File: src/rtl/mm_pkg.sv
// Shared constants and types for the memory mapper: register offsets, control bits,
// page geometry and the page-table entry type.
package mm_pkg;
  localparam int CPU_BITS   = 16;
  localparam int PAGE_BITS  = 12;
  localparam int IDX_BITS   = CPU_BITS - PAGE_BITS;
  localparam int NUM_PAGES  = 1 << IDX_BITS;
  localparam int PHYS_BITS  = 24;
  localparam int ENTRY_BITS = PHYS_BITS - PAGE_BITS;

  localparam logic [1:0] MM_IDX  = 2'd0;
  localparam logic [1:0] MM_LO   = 2'd1;
  localparam logic [1:0] MM_HI   = 2'd2;
  localparam logic [1:0] MM_STAT = 2'd3;

  localparam int CTRL_EN  = 0;
  localparam int CTRL_CLR = 7;

  typedef logic [ENTRY_BITS-1:0] mm_entry_t;

  function automatic logic [7:0] status_byte(input logic [IDX_BITS-1:0] idx,
                                             input logic pending,
                                             input logic enable);
    return {idx, 2'b00, pending, enable};
  endfunction
endpackage

File: src/rtl/mm_table.sv
// Page table: 16x12 register file, identity on reset/clear, one write port,
// two combinational read ports (bus index, translation page); writes visible next cycle.
module mm_table
  import mm_pkg::*;
(
  input  logic                clk,
  input  logic                rst_n,
  input  logic                clr_i,
  input  logic                we_i,
  input  logic [IDX_BITS-1:0] waddr_i,
  input  mm_entry_t           wdata_i,
  input  logic [IDX_BITS-1:0] bus_idx_i,
  output mm_entry_t           bus_entry_o,
  input  logic [IDX_BITS-1:0] xl_page_i,
  output mm_entry_t           xl_entry_o
);
  mm_entry_t entry_q [NUM_PAGES];

  // Clear shares the reset path so the whole table snaps back to identity in one edge.
  always_ff @(posedge clk) begin
    if (!rst_n || clr_i) begin
      for (int i = 0; i < NUM_PAGES; i++) begin
        entry_q[i] <= mm_entry_t'(i);
      end
    end else if (we_i) begin
      entry_q[waddr_i] <= wdata_i;
    end
  end

  assign bus_entry_o = entry_q[bus_idx_i];
  assign xl_entry_o  = entry_q[xl_page_i];
endmodule

File: src/rtl/memory_mapper.sv
// Memory mapper bus responder: control/window registers, staged entry writes, 1-cycle
// registered read data, combinational address translation; no backpressure (bus is always ready).
module memory_mapper
  import mm_pkg::*;
(
  input  logic                 clk,
  input  logic                 rst_n,
  input  logic [CPU_BITS-1:0]  addr,
  input  logic [7:0]           data_in,
  input  logic                 we,
  input  logic                 mm_cs1,
  input  logic                 mm_cs2,
  output logic [7:0]           data_out,
  output logic [PHYS_BITS-1:0] phys_addr
);
  logic [IDX_BITS-1:0] index_q, index_d;
  logic [7:0]          stage_lo_q, stage_lo_d;
  logic                pending_q, pending_d;
  logic                enable_q, enable_d;
  logic [7:0]          data_out_q, data_out_d;

  logic      ctrl_wr, win_wr, rd_vld;
  logic      tbl_we, tbl_clr;
  mm_entry_t tbl_wdata, bus_entry, xl_entry;
  logic [7:0] rd_mux;

  // Control select dominates: a simultaneous window access is dropped entirely.
  assign ctrl_wr = mm_cs2 & we;
  assign win_wr  = mm_cs1 & ~mm_cs2 & we;
  assign rd_vld  = (mm_cs1 | mm_cs2) & ~we;

  assign tbl_clr   = ctrl_wr & data_in[CTRL_CLR];
  assign tbl_we    = win_wr & (addr[1:0] == MM_HI);
  assign tbl_wdata = {data_in[3:0], (pending_q ? stage_lo_q : bus_entry[7:0])};

  mm_table u_table (
    .clk         (clk),
    .rst_n       (rst_n),
    .clr_i       (tbl_clr),
    .we_i        (tbl_we),
    .waddr_i     (index_q),
    .wdata_i     (tbl_wdata),
    .bus_idx_i   (index_q),
    .bus_entry_o (bus_entry),
    .xl_page_i   (addr[CPU_BITS-1:PAGE_BITS]),
    .xl_entry_o  (xl_entry)
  );

  always_comb begin
    rd_mux = 8'h00;
    if (mm_cs2) begin
      rd_mux = {7'b0, enable_q};
    end else begin
      case (addr[1:0])
        MM_IDX:  rd_mux = {4'h0, index_q};
        MM_LO:   rd_mux = bus_entry[7:0];
        MM_HI:   rd_mux = {4'h0, bus_entry[11:8]};
        default: rd_mux = status_byte(index_q, pending_q, enable_q);
      endcase
    end
  end

  always_comb begin
    index_d    = index_q;
    stage_lo_d = stage_lo_q;
    pending_d  = pending_q;
    enable_d   = enable_q;
    data_out_d = data_out_q;
    if (ctrl_wr) begin
      enable_d = data_in[CTRL_EN];
      if (data_in[CTRL_CLR]) begin
        pending_d = 1'b0;
        index_d   = '0;
      end
    end else if (win_wr) begin
      case (addr[1:0])
        MM_IDX: begin
          index_d   = data_in[IDX_BITS-1:0];
          pending_d = 1'b0;
        end
        MM_LO: begin
          stage_lo_d = data_in;
          pending_d  = 1'b1;
        end
        MM_HI: begin
          pending_d = 1'b0;
          index_d   = index_q + 1'b1;
        end
        default: ;
      endcase
    end
    if (rd_vld) begin
      data_out_d = rd_mux;
    end
  end

  always_ff @(posedge clk) begin
    if (!rst_n) begin
      index_q    <= '0;
      stage_lo_q <= 8'h00;
      pending_q  <= 1'b0;
      enable_q   <= 1'b0;
      data_out_q <= 8'h00;
    end else begin
      index_q    <= index_d;
      stage_lo_q <= stage_lo_d;
      pending_q  <= pending_d;
      enable_q   <= enable_d;
      data_out_q <= data_out_d;
    end
  end

  assign data_out  = data_out_q;
  assign phys_addr = enable_q ? {xl_entry, addr[PAGE_BITS-1:0]}
                              : {{(PHYS_BITS-CPU_BITS){1'b0}}, addr};
endmodule
File: config.mk
export PLATFORM = asap7
export DESIGN_NAME = memory_mapper
export DESIGN_NICKNAME = d
export VERILOG_FILES = /design/src/rtl/mm_pkg.sv /design/src/rtl/mm_table.sv /design/src/rtl/memory_mapper.sv
export SDC_FILE = /design/constraint.sdc
export NUM_CORES = 1
export LEC_CHECK = 0
export ABC_AREA = 1
export BUFFER_PORTS_ARGS = -buffer_cell BUFx3_ASAP7_75t_R
export CELL_PAD_IN_SITES_DETAIL_PLACEMENT = 0
export CELL_PAD_IN_SITES_GLOBAL_PLACEMENT = 2
export CORE_MARGIN = 1
export CORE_UTILIZATION = 37
export CORNER = BC
export CTS_CLUSTER_SIZE = 8
export DETAILED_ROUTE_END_ITERATION = 6
export GPL_ROUTABILITY_DRIVEN = 0
export PLACE_DENSITY = 0.77
export SKIP_LAST_GASP = 1
export SLEW_MARGIN = 5
export SYNTH_ARGS = -nofsm -noshare
export SYNTH_HDL_FRONTEND = slang
export SYNTH_SLANG_ARGS = --single-unit
export TNS_END_PERCENT = 100
File: constraint.sdc
# times in ps, capacitances in fF
create_clock -name clk -period 244 [get_ports clk]
set_input_delay 61 -clock clk [delete_from_list [all_inputs] [get_ports clk]]
set_output_delay 61 -clock clk [all_outputs]
set_load 2 [all_outputs]
==> results of run 1 <==
## cells by family after synthesis
group	count (synthesis)	share of synthesized area
simple gates	359	0.1747
buf+inv	269	0.08553
flops	218	0.3369
compound gates	683	0.4029
## worst max-delay path, cell delays in order, from the launching register on
cell and delay, ps:
DFFHQNx1 44, BUFx3 21, BUFx4f 19, OR4x1 27, AND3x1 13, NOR2x1 9, BUFx3 14
## state kept, by name, indices dropped and copies added (netlist names), named ones only
| signal | flops |
|---|---|
| index_q | 4 |
| data_out | 8 |
| stage_lo_q | 8 |
| pending_q | 1 |
| u_table.entry_q | 192 |
| enable_q | 1 |
## layer usage
metal  vias up  global-route usage
M1        5740                   -
M2        8867              0.2702
M3         949              0.2358
M4         108             0.02607
M5           0             0.01486
M6           0                   0
M7           -                   0
## stage by stage
| step | setup slack (ps) | total power [mW] | setup TNS [ps] | instances | utilization |
|---|---|---|---|---|---|
| CTS | -46.34 | 3.697 | -537.7 | 1885 | 0.4409 |
| finish | -43.88 | 3.744 | -1373 | 1948 | 0.4605 |
| detailed placement | -37.65 | 1.911 | -911.3 | 1816 | 0.4148 |
| global route | -50.91 | 3.816 | -2255 | 1948 | 0.4605 |
| global placement | -40.34 | 1.911 | -892.1 | 1816 | 0.4148 |
| floorplan | -4.661 | 1.761 | -6.622 | 1529 | - |
## layout by cell type (no fill, tap or decap), types with 2 or more instances in the layout
master	count
AOI22x1	30
BUFx2	13
AND3x1	30
BUFx3	232
INVx4	4
OAI22x1	80
OR4x1	6
NOR2x1	61
OR3x1	17
INVx5	2
NAND2x1	123
NOR2x2	9
AOI211x1	8
BUFx4f	7
BUFx12f	15
INVx3	4
INVx1	125
AO21x1	220
DFFHQNx1	217
BUFx16f	28
OAI21x1	135
AND2x4	7
AO21x2	2
AO32x1	3
BUFx6f	79
OR5x1	5
AND4x1	2
OA21x2	85
OA211x2	14
NAND3x1	4
NAND2x2	15
BUFx8	3
AOI21x1	84
AO22x1	20
OR2x2	34
INVx2	10
AND2x2	44
## power by group through the flow
stage                     logic [mW]  clock network, mW  registers (mW)
final                          0.567               1.81            1.37
after global routing           0.584               1.86            1.37
after CTS                      0.512               1.81            1.37
after detailed placement       0.505                  0            1.41
after global placement         0.505                  0            1.41
after floorplan                0.358                  0            1.40
## layout make-up
class	instances	area, µm²	share of cell area
Clock inverter	1	0.1021	0.0004392
Tap cell	166	4.841	0.02083
Sequential cell	218	63.60	0.2737
Clock buffer	43	10.38	0.04467
Multi-Input combinational cell	1042	110.0	0.4735
Timing Repair Buffer	334	36.64	0.1577
Inverter	144	6.794	0.02924
## worst max path at each step
stage                    endpoint  cells after the start  startpoint  slack (ps)
floorplan           phys_addr[20]                      9    addr[13]          -5
global placement    phys_addr[16]                      9    addr[12]         -40
detailed placement  phys_addr[16]                      9    addr[12]         -38
CTS                 phys_addr[16]                      6    enable_q         -46
global route        phys_addr[14]                      7    enable_q         -51
finish              phys_addr[13]                      6    enable_q         -44
## repair_timing
action | CTS | global route
pin swaps | 7 | 95
endpoints found under the setup margin | 29 | 133
setup buffers | 22 | 54
hold buffers | 0 | 0
resized for setup | 9 | 106
cloned | 3 | 15
==> metrics.txt, run 1 <==
Setup crit start kind=flop; Comb pwr share=0.152; I/O Buffers=40; WL M3=3006 µm; critical path type=flop to output port; filler cell count=~2600; Post-Syn Area=between 150 and 200 µm²; root buffer cell=BUFx8; Vias=roughly 16000; DR top layer=M5; asr flop ratio synth=0; critical path arrival=227 ps; Rows=83; synthesized flop and latch total=218; Max Cap Viol=0; Skew-Pair Late Insertion Delay=75 ps; core footprint=roughly 500 µm²; IO Count=61; H-tree levels=1; most common cell in the synthesized netlist=AO21x1; drc violations=0; Rel. slew slack=0.7787; Detail Placement HPWL=between 4000 and 5000 µm; wire per inst=3.159 µm; critical path data required time=183 ps; failing checks=setup timing; hold slack=roughly 6.0 ps; internal power=2.793 mW; setup violators final=about 140; post-route cell area=about 230 µm²; number of vias per cell=8.041; WL M2=roughly 2400 µm; R2R depth=13; Net Sw Power=950.7 µW; die area=slightly above 600 µm²; Hold Crit Class=input pin to flop; Total Routing Usage GR=0.1132; final worst path period need=287.9 ps; 1st-iter DRT viols=276; Pre-Repair DR Iteration Count=5; crit end category=output port; Starting Density=0.3740; Yosys top cell area share=0.3369; RSZ-0062 raised after global routing=true; Reg clk slew, reported paths=around 8.9 ps; setup ws final=-43.88 ps; Ys Warns=1; Slew Limit Fails=0; Hold Path Depth=2; status=finished with violations; share of cells above drive strength 1=0.3418; Pleak=173.1 nW; CP Max Fanout=9; Slew @ Worst Pin=70.83 ps; Setup Skew=8.296 ps; sequential share of the synthesized area=0.3369; placed inst area=209.3 µm²; vias in the first global route=13330; routed wl M4=621 µm; maximum vdd drop=8108 µV; routed wire length=about 6200 µm; diode count=0; Fin. Hold Viols=0; Sw Share=0.2539; Synth Flop Type=DFFHQNx1; CTS sink cnt=218; PD cells=~16000 nW/µm²; Final #Nets=1800; Peak Freq=3474 MHz; Reg2Reg Capture Point=u_table.entry_q[10][1]; Longest Clk Path Bufs=3; Cells after Synth=1529; Final period util=1.180; area leader, netlist=DFFHQNx1; r2r setup slk=-19 ps; maximum number of pins on one net before global-route repair=31; global-route wire length before repair=8330 µm; TritonCTS clock tree=built; Synth top cells by count=AO21x1 (222), DFFHQNx1 (218), OAI21x1 (135); Netlist cell types=33; CTS buffer count=31; DRT antenna net count=0; P&R area growth vs syn=23.14%; Seq pwr share=0.366; Net Count, Synth=about 1600; Area contributors post-synth=DFFHQNx1 (34%), AO21x1 (10%), OAI21x1 (8.3%); Hold Crit Endpoint=stage_lo_q[4]; min-delay src=data_in[4]; die width=~25 µm; DIE HEIGHT=between 20 and 25 µm; average cell area after synthesis=0.1234 µm²; global route overflow=0; Clk network pwr share=0.482
Power figures use the tool's default switching activity.
==> run 2: changes to the inputs <==
--- a/config.mk
+++ b/config.mk
@@ -15,7 +15,7 @@
 export CTS_CLUSTER_SIZE = 8
 export DETAILED_ROUTE_END_ITERATION = 6
 export GPL_ROUTABILITY_DRIVEN = 0
-export PLACE_DENSITY = 0.77
+export PLACE_DENSITY_LB_ADDON = 0.3
 export SKIP_LAST_GASP = 1
 export SLEW_MARGIN = 5
 export SYNTH_ARGS = -nofsm -noshare
==> metrics.txt, run 2 (synthesis gave the netlist of run 1 again) <==
IO Count=61 (unchanged); commonest non-fill, non-tap cell in the layout=AO21x1 (was BUFx3); final worst path period need=291.5 ps (was 287.9 ps); Max Cap Viol=0 (unchanged); Slew @ Worst Pin=143.7 ps (was 70.83 ps); WL M2=2499 µm (was 2422 µm); Most flops, register=u_table.entry_q (unchanged); routed wl M4=570 µm (was 621 µm); Starting Density=0.3740 (unchanged); drc violations=0 (unchanged); critical path data required time=183 ps (about the same); PD cells=16240 nW/µm² (was 16110 nW/µm²); Detail Placement HPWL=4478 µm (was 4378 µm); DRT antenna net count=0 (unchanged); Final period util=1.195 (was 1.180); core footprint=504.6 µm² (unchanged); diode count=0 (unchanged); TritonCTS clock tree=built (unchanged); Pre-Repair DR Iteration Count=4 (was 5); CP Max Fanout=6 (was 9); P&R area growth vs syn=22.56% (was 23.14%); Pleak=170.9 nW (was 173.1 nW); root buffer cell=BUFx8 (unchanged); crit end category=output port (unchanged); maximum vdd drop=6796 µV (was 8108 µV); post-route cell area=231.3 µm² (was 232.4 µm²); Setup crit start kind=flop (unchanged); routed wire length=6268 µm (was 6154 µm); number of vias per cell=8.102 (was 8.041); WL M3=3121 µm (was 3006 µm); setup violators final=143 (unchanged); Final #Nets=1785 (was 1800); wire per inst=3.241 µm (was 3.159 µm); share of cells above drive strength 1=0.3365 (was 0.3418); die area=604.3 µm² (unchanged); H-tree levels=1 (unchanged); hold slack=6.893 ps (was 5.982 ps); Rows=83 (unchanged); Slew Limit Fails=0 (unchanged); placed inst area=208.2 µm² (was 209.3 µm²); fin util=0.4583 (was 0.4605); Skew-Pair Late Insertion Delay=76 ps (was 75 ps); most frequent cells in the layout=AO21x1 (220), DFFHQNx1 (216), BUFx3 (207) (was BUFx3 (232), AO21x1 (220), DFFHQNx1 (217)); failing checks=setup timing (unchanged); maximum number of pins on one net before global-route repair=39 (was 31); Longest Clk Path Bufs=3 (unchanged); RSZ-0062 raised after global routing=true (unchanged); Setup Skew=8.345 ps (was 8.296 ps); Total Routing Usage GR=0.1168 (was 0.1132); setup ws final=-47.52 ps (was -43.88 ps); CTS sink cnt=218 (unchanged); status=finished with violations (unchanged); Non-Filler Instances=1934 (was 1948); critical path type=flop to output port (unchanged); die width=24.58 µm (unchanged); Hold Crit Class=input pin to flop (unchanged); global route overflow=0 (unchanged); I/O Buffers=40 (unchanged); critical path arrival=231 ps (was 227 ps); Fin. Hold Viols=0 (unchanged); CTS buffer count=31 (unchanged); global-route wire length before repair=8575 µm (was 8330 µm); Reg clk slew, reported paths=9 ps (about the same); DIE HEIGHT=24.58 µm (unchanged); Vias=15670 (was 15660); placed cell count=1799 (was 1816); vias in the first global route=13520 (was 13330); number of flip-flops in the largest register=192 (unchanged); Peak Freq=3430 MHz (was 3474 MHz); setup TNS=-2050 ps (was -1373 ps); Rel. slew slack=0.5511 (was 0.7787); 1st-iter DRT viols=238 (was 276)
## run 2: changes by cell type in the layout (fill, tap and decap cells not counted), moves of 3 or more
| cell | change |
|---|---|
| AND2x4 | -4 |
| BUFx3 | -25 |
| AND2x2 | +4 |
| BUFx2 | +3 |
| BUFx4f | +4 |
## run 2: timing repair
action | 4_1_cts | 5_1_grt
pin swaps | 30 | 50
hold endpoints to repair | 3 | 0
gates resized for setup | 35 | 65
hold buffers | 3 | 0
endpoints found under the setup margin | 102 | 134
gates cloned | 4 | 11
setup buffers | 39 | 38
## run 2: per-stage QoR
stage	setup WS [ps]	total power, mW
after detailed placement	-34.67	1.910
after global placement	-34.77	1.910
final	-47.52	3.757
after global routing	-54.69	3.830
after CTS	-49.07	3.725
after floorplan	-4.661	1.761
## run 2: final timing paths
check,cells past startpoint,from,slack (ps),endpoint
max,7,enable_q,-48,phys_addr[14]
min,2,data_in[2],7,u_table.entry_q[10][10]
max reg2reg,13,flop,-24,u_table.entry_q[4][5]
min reg2reg,1,u_table.entry_q[8][1],36,u_table.entry_q[8][1]
## run 2: worst max-delay path: stages, from the launching register on
cell and delay [ps]:
DFFHQNx2 52, INVx2 14, BUFx3 22, NAND2x1 10, AOI21x1 10, OA21x2 17, NOR2x1 8, BUFx3 15
## run 2: where the power goes
part	internal [mW]	leakage [nW]	total [mW]	switching, mW
combinational	0.247	126	0.563	0.316
sequential	1.37	34.8	1.37	0.00610
clock	1.19	10.3	1.82	0.636
## run 2: layout make-up
class,count,area [µm²]
Tap cell,166,4.841
Sequential cell,218,63.61
Clock buffer,43,10.38
Inverter,144,6.823
Multi-Input combinational cell,1042,109.7
Fill cell,2562,273.3
Clock inverter,2,0.2479
Timing Repair Buffer,319,35.65
## run 2: routing by layer
metal	track usage	up-vias	share of wire
M5	0.01466	2	0.012
M2	0.2809	8908	0.40
M1	-	5711	-
M3	0.2468	951	0.50
M6	0.0002041	0	0
M4	0.02073	98	0.091
M7	0	-	0
==> run 3: changes to the inputs <==
--- a/config.mk
+++ b/config.mk
@@ -7,9 +7,10 @@
 export LEC_CHECK = 0
 export ABC_AREA = 1
 export BUFFER_PORTS_ARGS = -buffer_cell BUFx3_ASAP7_75t_R
+export CAP_MARGIN = 20
 export CELL_PAD_IN_SITES_DETAIL_PLACEMENT = 0
 export CELL_PAD_IN_SITES_GLOBAL_PLACEMENT = 2
-export CORE_MARGIN = 1
+export CORE_MARGIN = 2
 export CORE_UTILIZATION = 37
 export CORNER = BC
 export CTS_CLUSTER_SIZE = 8
==> metrics.txt, run 3 (synthesis gave the netlist of run 1 again) <==
WL M2=2512 µm (was 2499 µm); Comb pwr share=0.151 (was 0.150); RSZ-0062 raised after global routing=true (unchanged); critical path type=flop to output port (unchanged); global route overflow=0 (unchanged); post-route cell area=232.8 µm² (was 231.3 µm²); Reg2Reg Capture Point=u_table.entry_q[12][5] (was u_table.entry_q[4][5]); status=finished with violations (unchanged); Hold Crit Endpoint=enable_q (was u_table.entry_q[10][10]); TritonCTS clock tree=built (unchanged); setup TNS=-2296 ps (was -2050 ps); global-route wire length before repair=8587 µm (was 8575 µm); share of cells above drive strength 1=0.3418 (was 0.3365); vias in the first global route=13380 (was 13520); IO Count=61 (unchanged); Critical Path, Cell by Cell=BUFx6f, NOR2x2, OA21x2, OAI21x1, OA211x2, NOR2x1, BUFx3 (was INVx2, BUFx3, NAND2x1, AOI21x1, OA21x2, NOR2x1, BUFx3); Final #Nets=1796 (was 1785); R2R depth=12 (was 13); critical path data required time=183 ps (about the same); Max Cap Viol=0 (unchanged); Net Sw Power=962.5 µW (was 958.6 µW); critical path arrival=236 ps (was 231 ps); wire per inst=3.206 µm (was 3.241 µm); Fin. Hold Viols=0 (unchanged); r2r setup slk=-25 ps (was -24 ps); P&R area growth vs syn=23.36% (was 22.56%); drc violations=0 (unchanged); min-delay src=data_in[0] (was data_in[2]); I/O Buffers=40 (unchanged); filler cell count=2581 (was 2562); CTS buffer count=31 (unchanged); CTS sink cnt=218 (unchanged); DIE HEIGHT=26.58 µm (was 24.58 µm); setup ws final=-53.40 ps (was -47.52 ps); most frequent cells in the layout=BUFx3 (221), AO21x1 (220), DFFHQNx1 (216) (was AO21x1 (220), DFFHQNx1 (216), BUFx3 (207)); Hold Crit Class=input pin to flop (unchanged); diode count=0 (unchanged); area occupied by multi-input gates=109.8 µm² (was 109.7 µm²); Slew @ Worst Pin=64.89 ps (was 143.7 ps); number of vias per cell=8.102 (about the same); Slew Limit Fails=0 (unchanged); die area=706.7 µm² (was 604.3 µm²); failing checks=setup timing (unchanged); H-tree levels=1 (unchanged); 1st-iter DRT viols=260 (was 238); placed inst area=209.5 µm² (was 208.2 µm²); Detail Placement HPWL=4389 µm (was 4478 µm); Skew-Pair Late Insertion Delay=77 ps (was 76 ps); setup violators final=139 (was 143); maximum number of pins on one net before global-route repair=27 (was 39); routed wire length=6235 µm (was 6268 µm); die width=26.58 µm (was 24.58 µm); Pre-Repair DR Iteration Count=4 (unchanged); power after layout=3.764 mW (was 3.757 mW); WL M3=3013 µm (was 3121 µm); PD cells=16170 nW/µm² (was 16240 nW/µm²); Rows=83 (unchanged); register area=63.61 µm² (unchanged); critical path's slowest cell=DFFHQNx2 (unchanged); Setup crit start kind=flop (unchanged); Most flops, register=u_table.entry_q (unchanged); CP Max Fanout=3 (was 6); Longest Clk Path Bufs=3 (unchanged); DRT antenna net count=0 (unchanged); Hold Path Depth=2 (unchanged); Seq pwr share=0.364 (was 0.365); core footprint=504.6 µm² (unchanged); Final period util=1.219 (was 1.195); Non-Filler Instances=1945 (was 1934); crit-path max cell delay=51 ps (was 52 ps); Setup Skew=7.908 ps (was 8.345 ps); routed wl M4=616 µm (was 570 µm); Rel. slew slack=0.7972 (was 0.5511); root buffer cell=BUFx8 (unchanged); crit end category=output port (unchanged); Starting Density=0.3740 (unchanged); Clk network pwr share=0.485 (about the same); Reg clk slew, reported paths=9 ps (about the same); number of flip-flops in the largest register=192 (unchanged); commonest non-fill, non-tap cell in the layout=BUFx3 (was AO21x1); placed cell count=1812 (was 1799); final worst path period need=297.4 ps (was 291.5 ps); Pleak=172.9 nW (was 170.9 nW); Peak Freq=3362 MHz (was 3430 MHz); Sw Share=0.2557 (was 0.2552); Total Routing Usage GR=0.1002 (was 0.1168); internal power=2.802 mW (was 2.798 mW); Vias=15760 (was 15670); maximum vdd drop=7212 µV (was 6796 µV)
-- run 3: cell count changes in the layout (fill, tap and decap cells not counted), moves of 4 or more --
cell     change
BUFx6f       -6
BUFx4        +4
BUFx4f       -7
BUFx3       +14
BUFx12f      +5
-- run 3: power by group through the flow --
stage / Sequential (mW) / Clock, mW / Combinational (mW)
floorplan: 1.40 / 0 / 0.358
detailed placement: 1.41 / 0 / 0.504
global placement: 1.41 / 0 / 0.504
CTS: 1.37 / 1.84 / 0.539
finish: 1.37 / 1.83 / 0.568
global route: 1.37 / 1.89 / 0.584
-- run 3: repair_timing --
action | CTS | global route
cloned | 13 | 9
resized for setup | 48 | 53
hold endpoints to repair | 3 | 0
pin swaps | 20 | 78
hold buffers | 3 | 0
setup buffers | 31 | 41
endpoints found under the setup margin | 120 | 146
-- run 3: worst max-delay path by stage --
stage / startpoint / endpoint / slack (ps) / depth (start not counted)
after global routing: enable_q / phys_addr[14] / -60 / 7
after floorplan: addr[13] / phys_addr[20] / -5 / 9
after global placement: addr[12] / phys_addr[17] / -35 / 9
after detailed placement: addr[12] / phys_addr[19] / -37 / 9
final: enable_q / phys_addr[14] / -53 / 7
after CTS: enable_q / phys_addr[14] / -55 / 7
-- run 3: worst max-delay path, delay by kind of cell (launching register included) --
| kind | cells | cell delay (ps) |
|---|---|---|
| and+or+nand+nor | 2 | 17 |
| buffers and inverters | 2 | 34 |
| AOI/OAI and AO/OA | 3 | 53 |
| DFF | 1 | 51 |
-- run 3: cell type report --
type	count	area share
Timing Repair inverter	1	0.0003758
Tap cell	166	0.02079
Inverter	144	0.02975
Clock buffer	43	0.04459
Sequential cell	218	0.2733
Multi-Input combinational cell	1042	0.4716
Clock inverter	2	0.001065
Timing Repair Buffer	329	0.1585
-- run 3: per-layer routing --
metal  GRT usage  part of all wire
M2        0.2412              0.40
M3        0.2039              0.48
M4       0.02718             0.099
M5       0.01223             0.015
M6             0                 0
M7             0                 0
-- run 3: metrics by stage --
step / worst slack (ps) / hold WS (ps) / util
4_1_cts: -54.58 / 3.225 / 0.4487
6_report: -53.40 / 8.183 / 0.4613
3_5_place_dp: -36.72 / 35.98 / 0.4152
2_1_floorplan: -4.661 / 34.90 / -
3_3_place_gp: -35.20 / 35.85 / 0.4152
5_1_grt: -60.20 / 4.873 / 0.4613
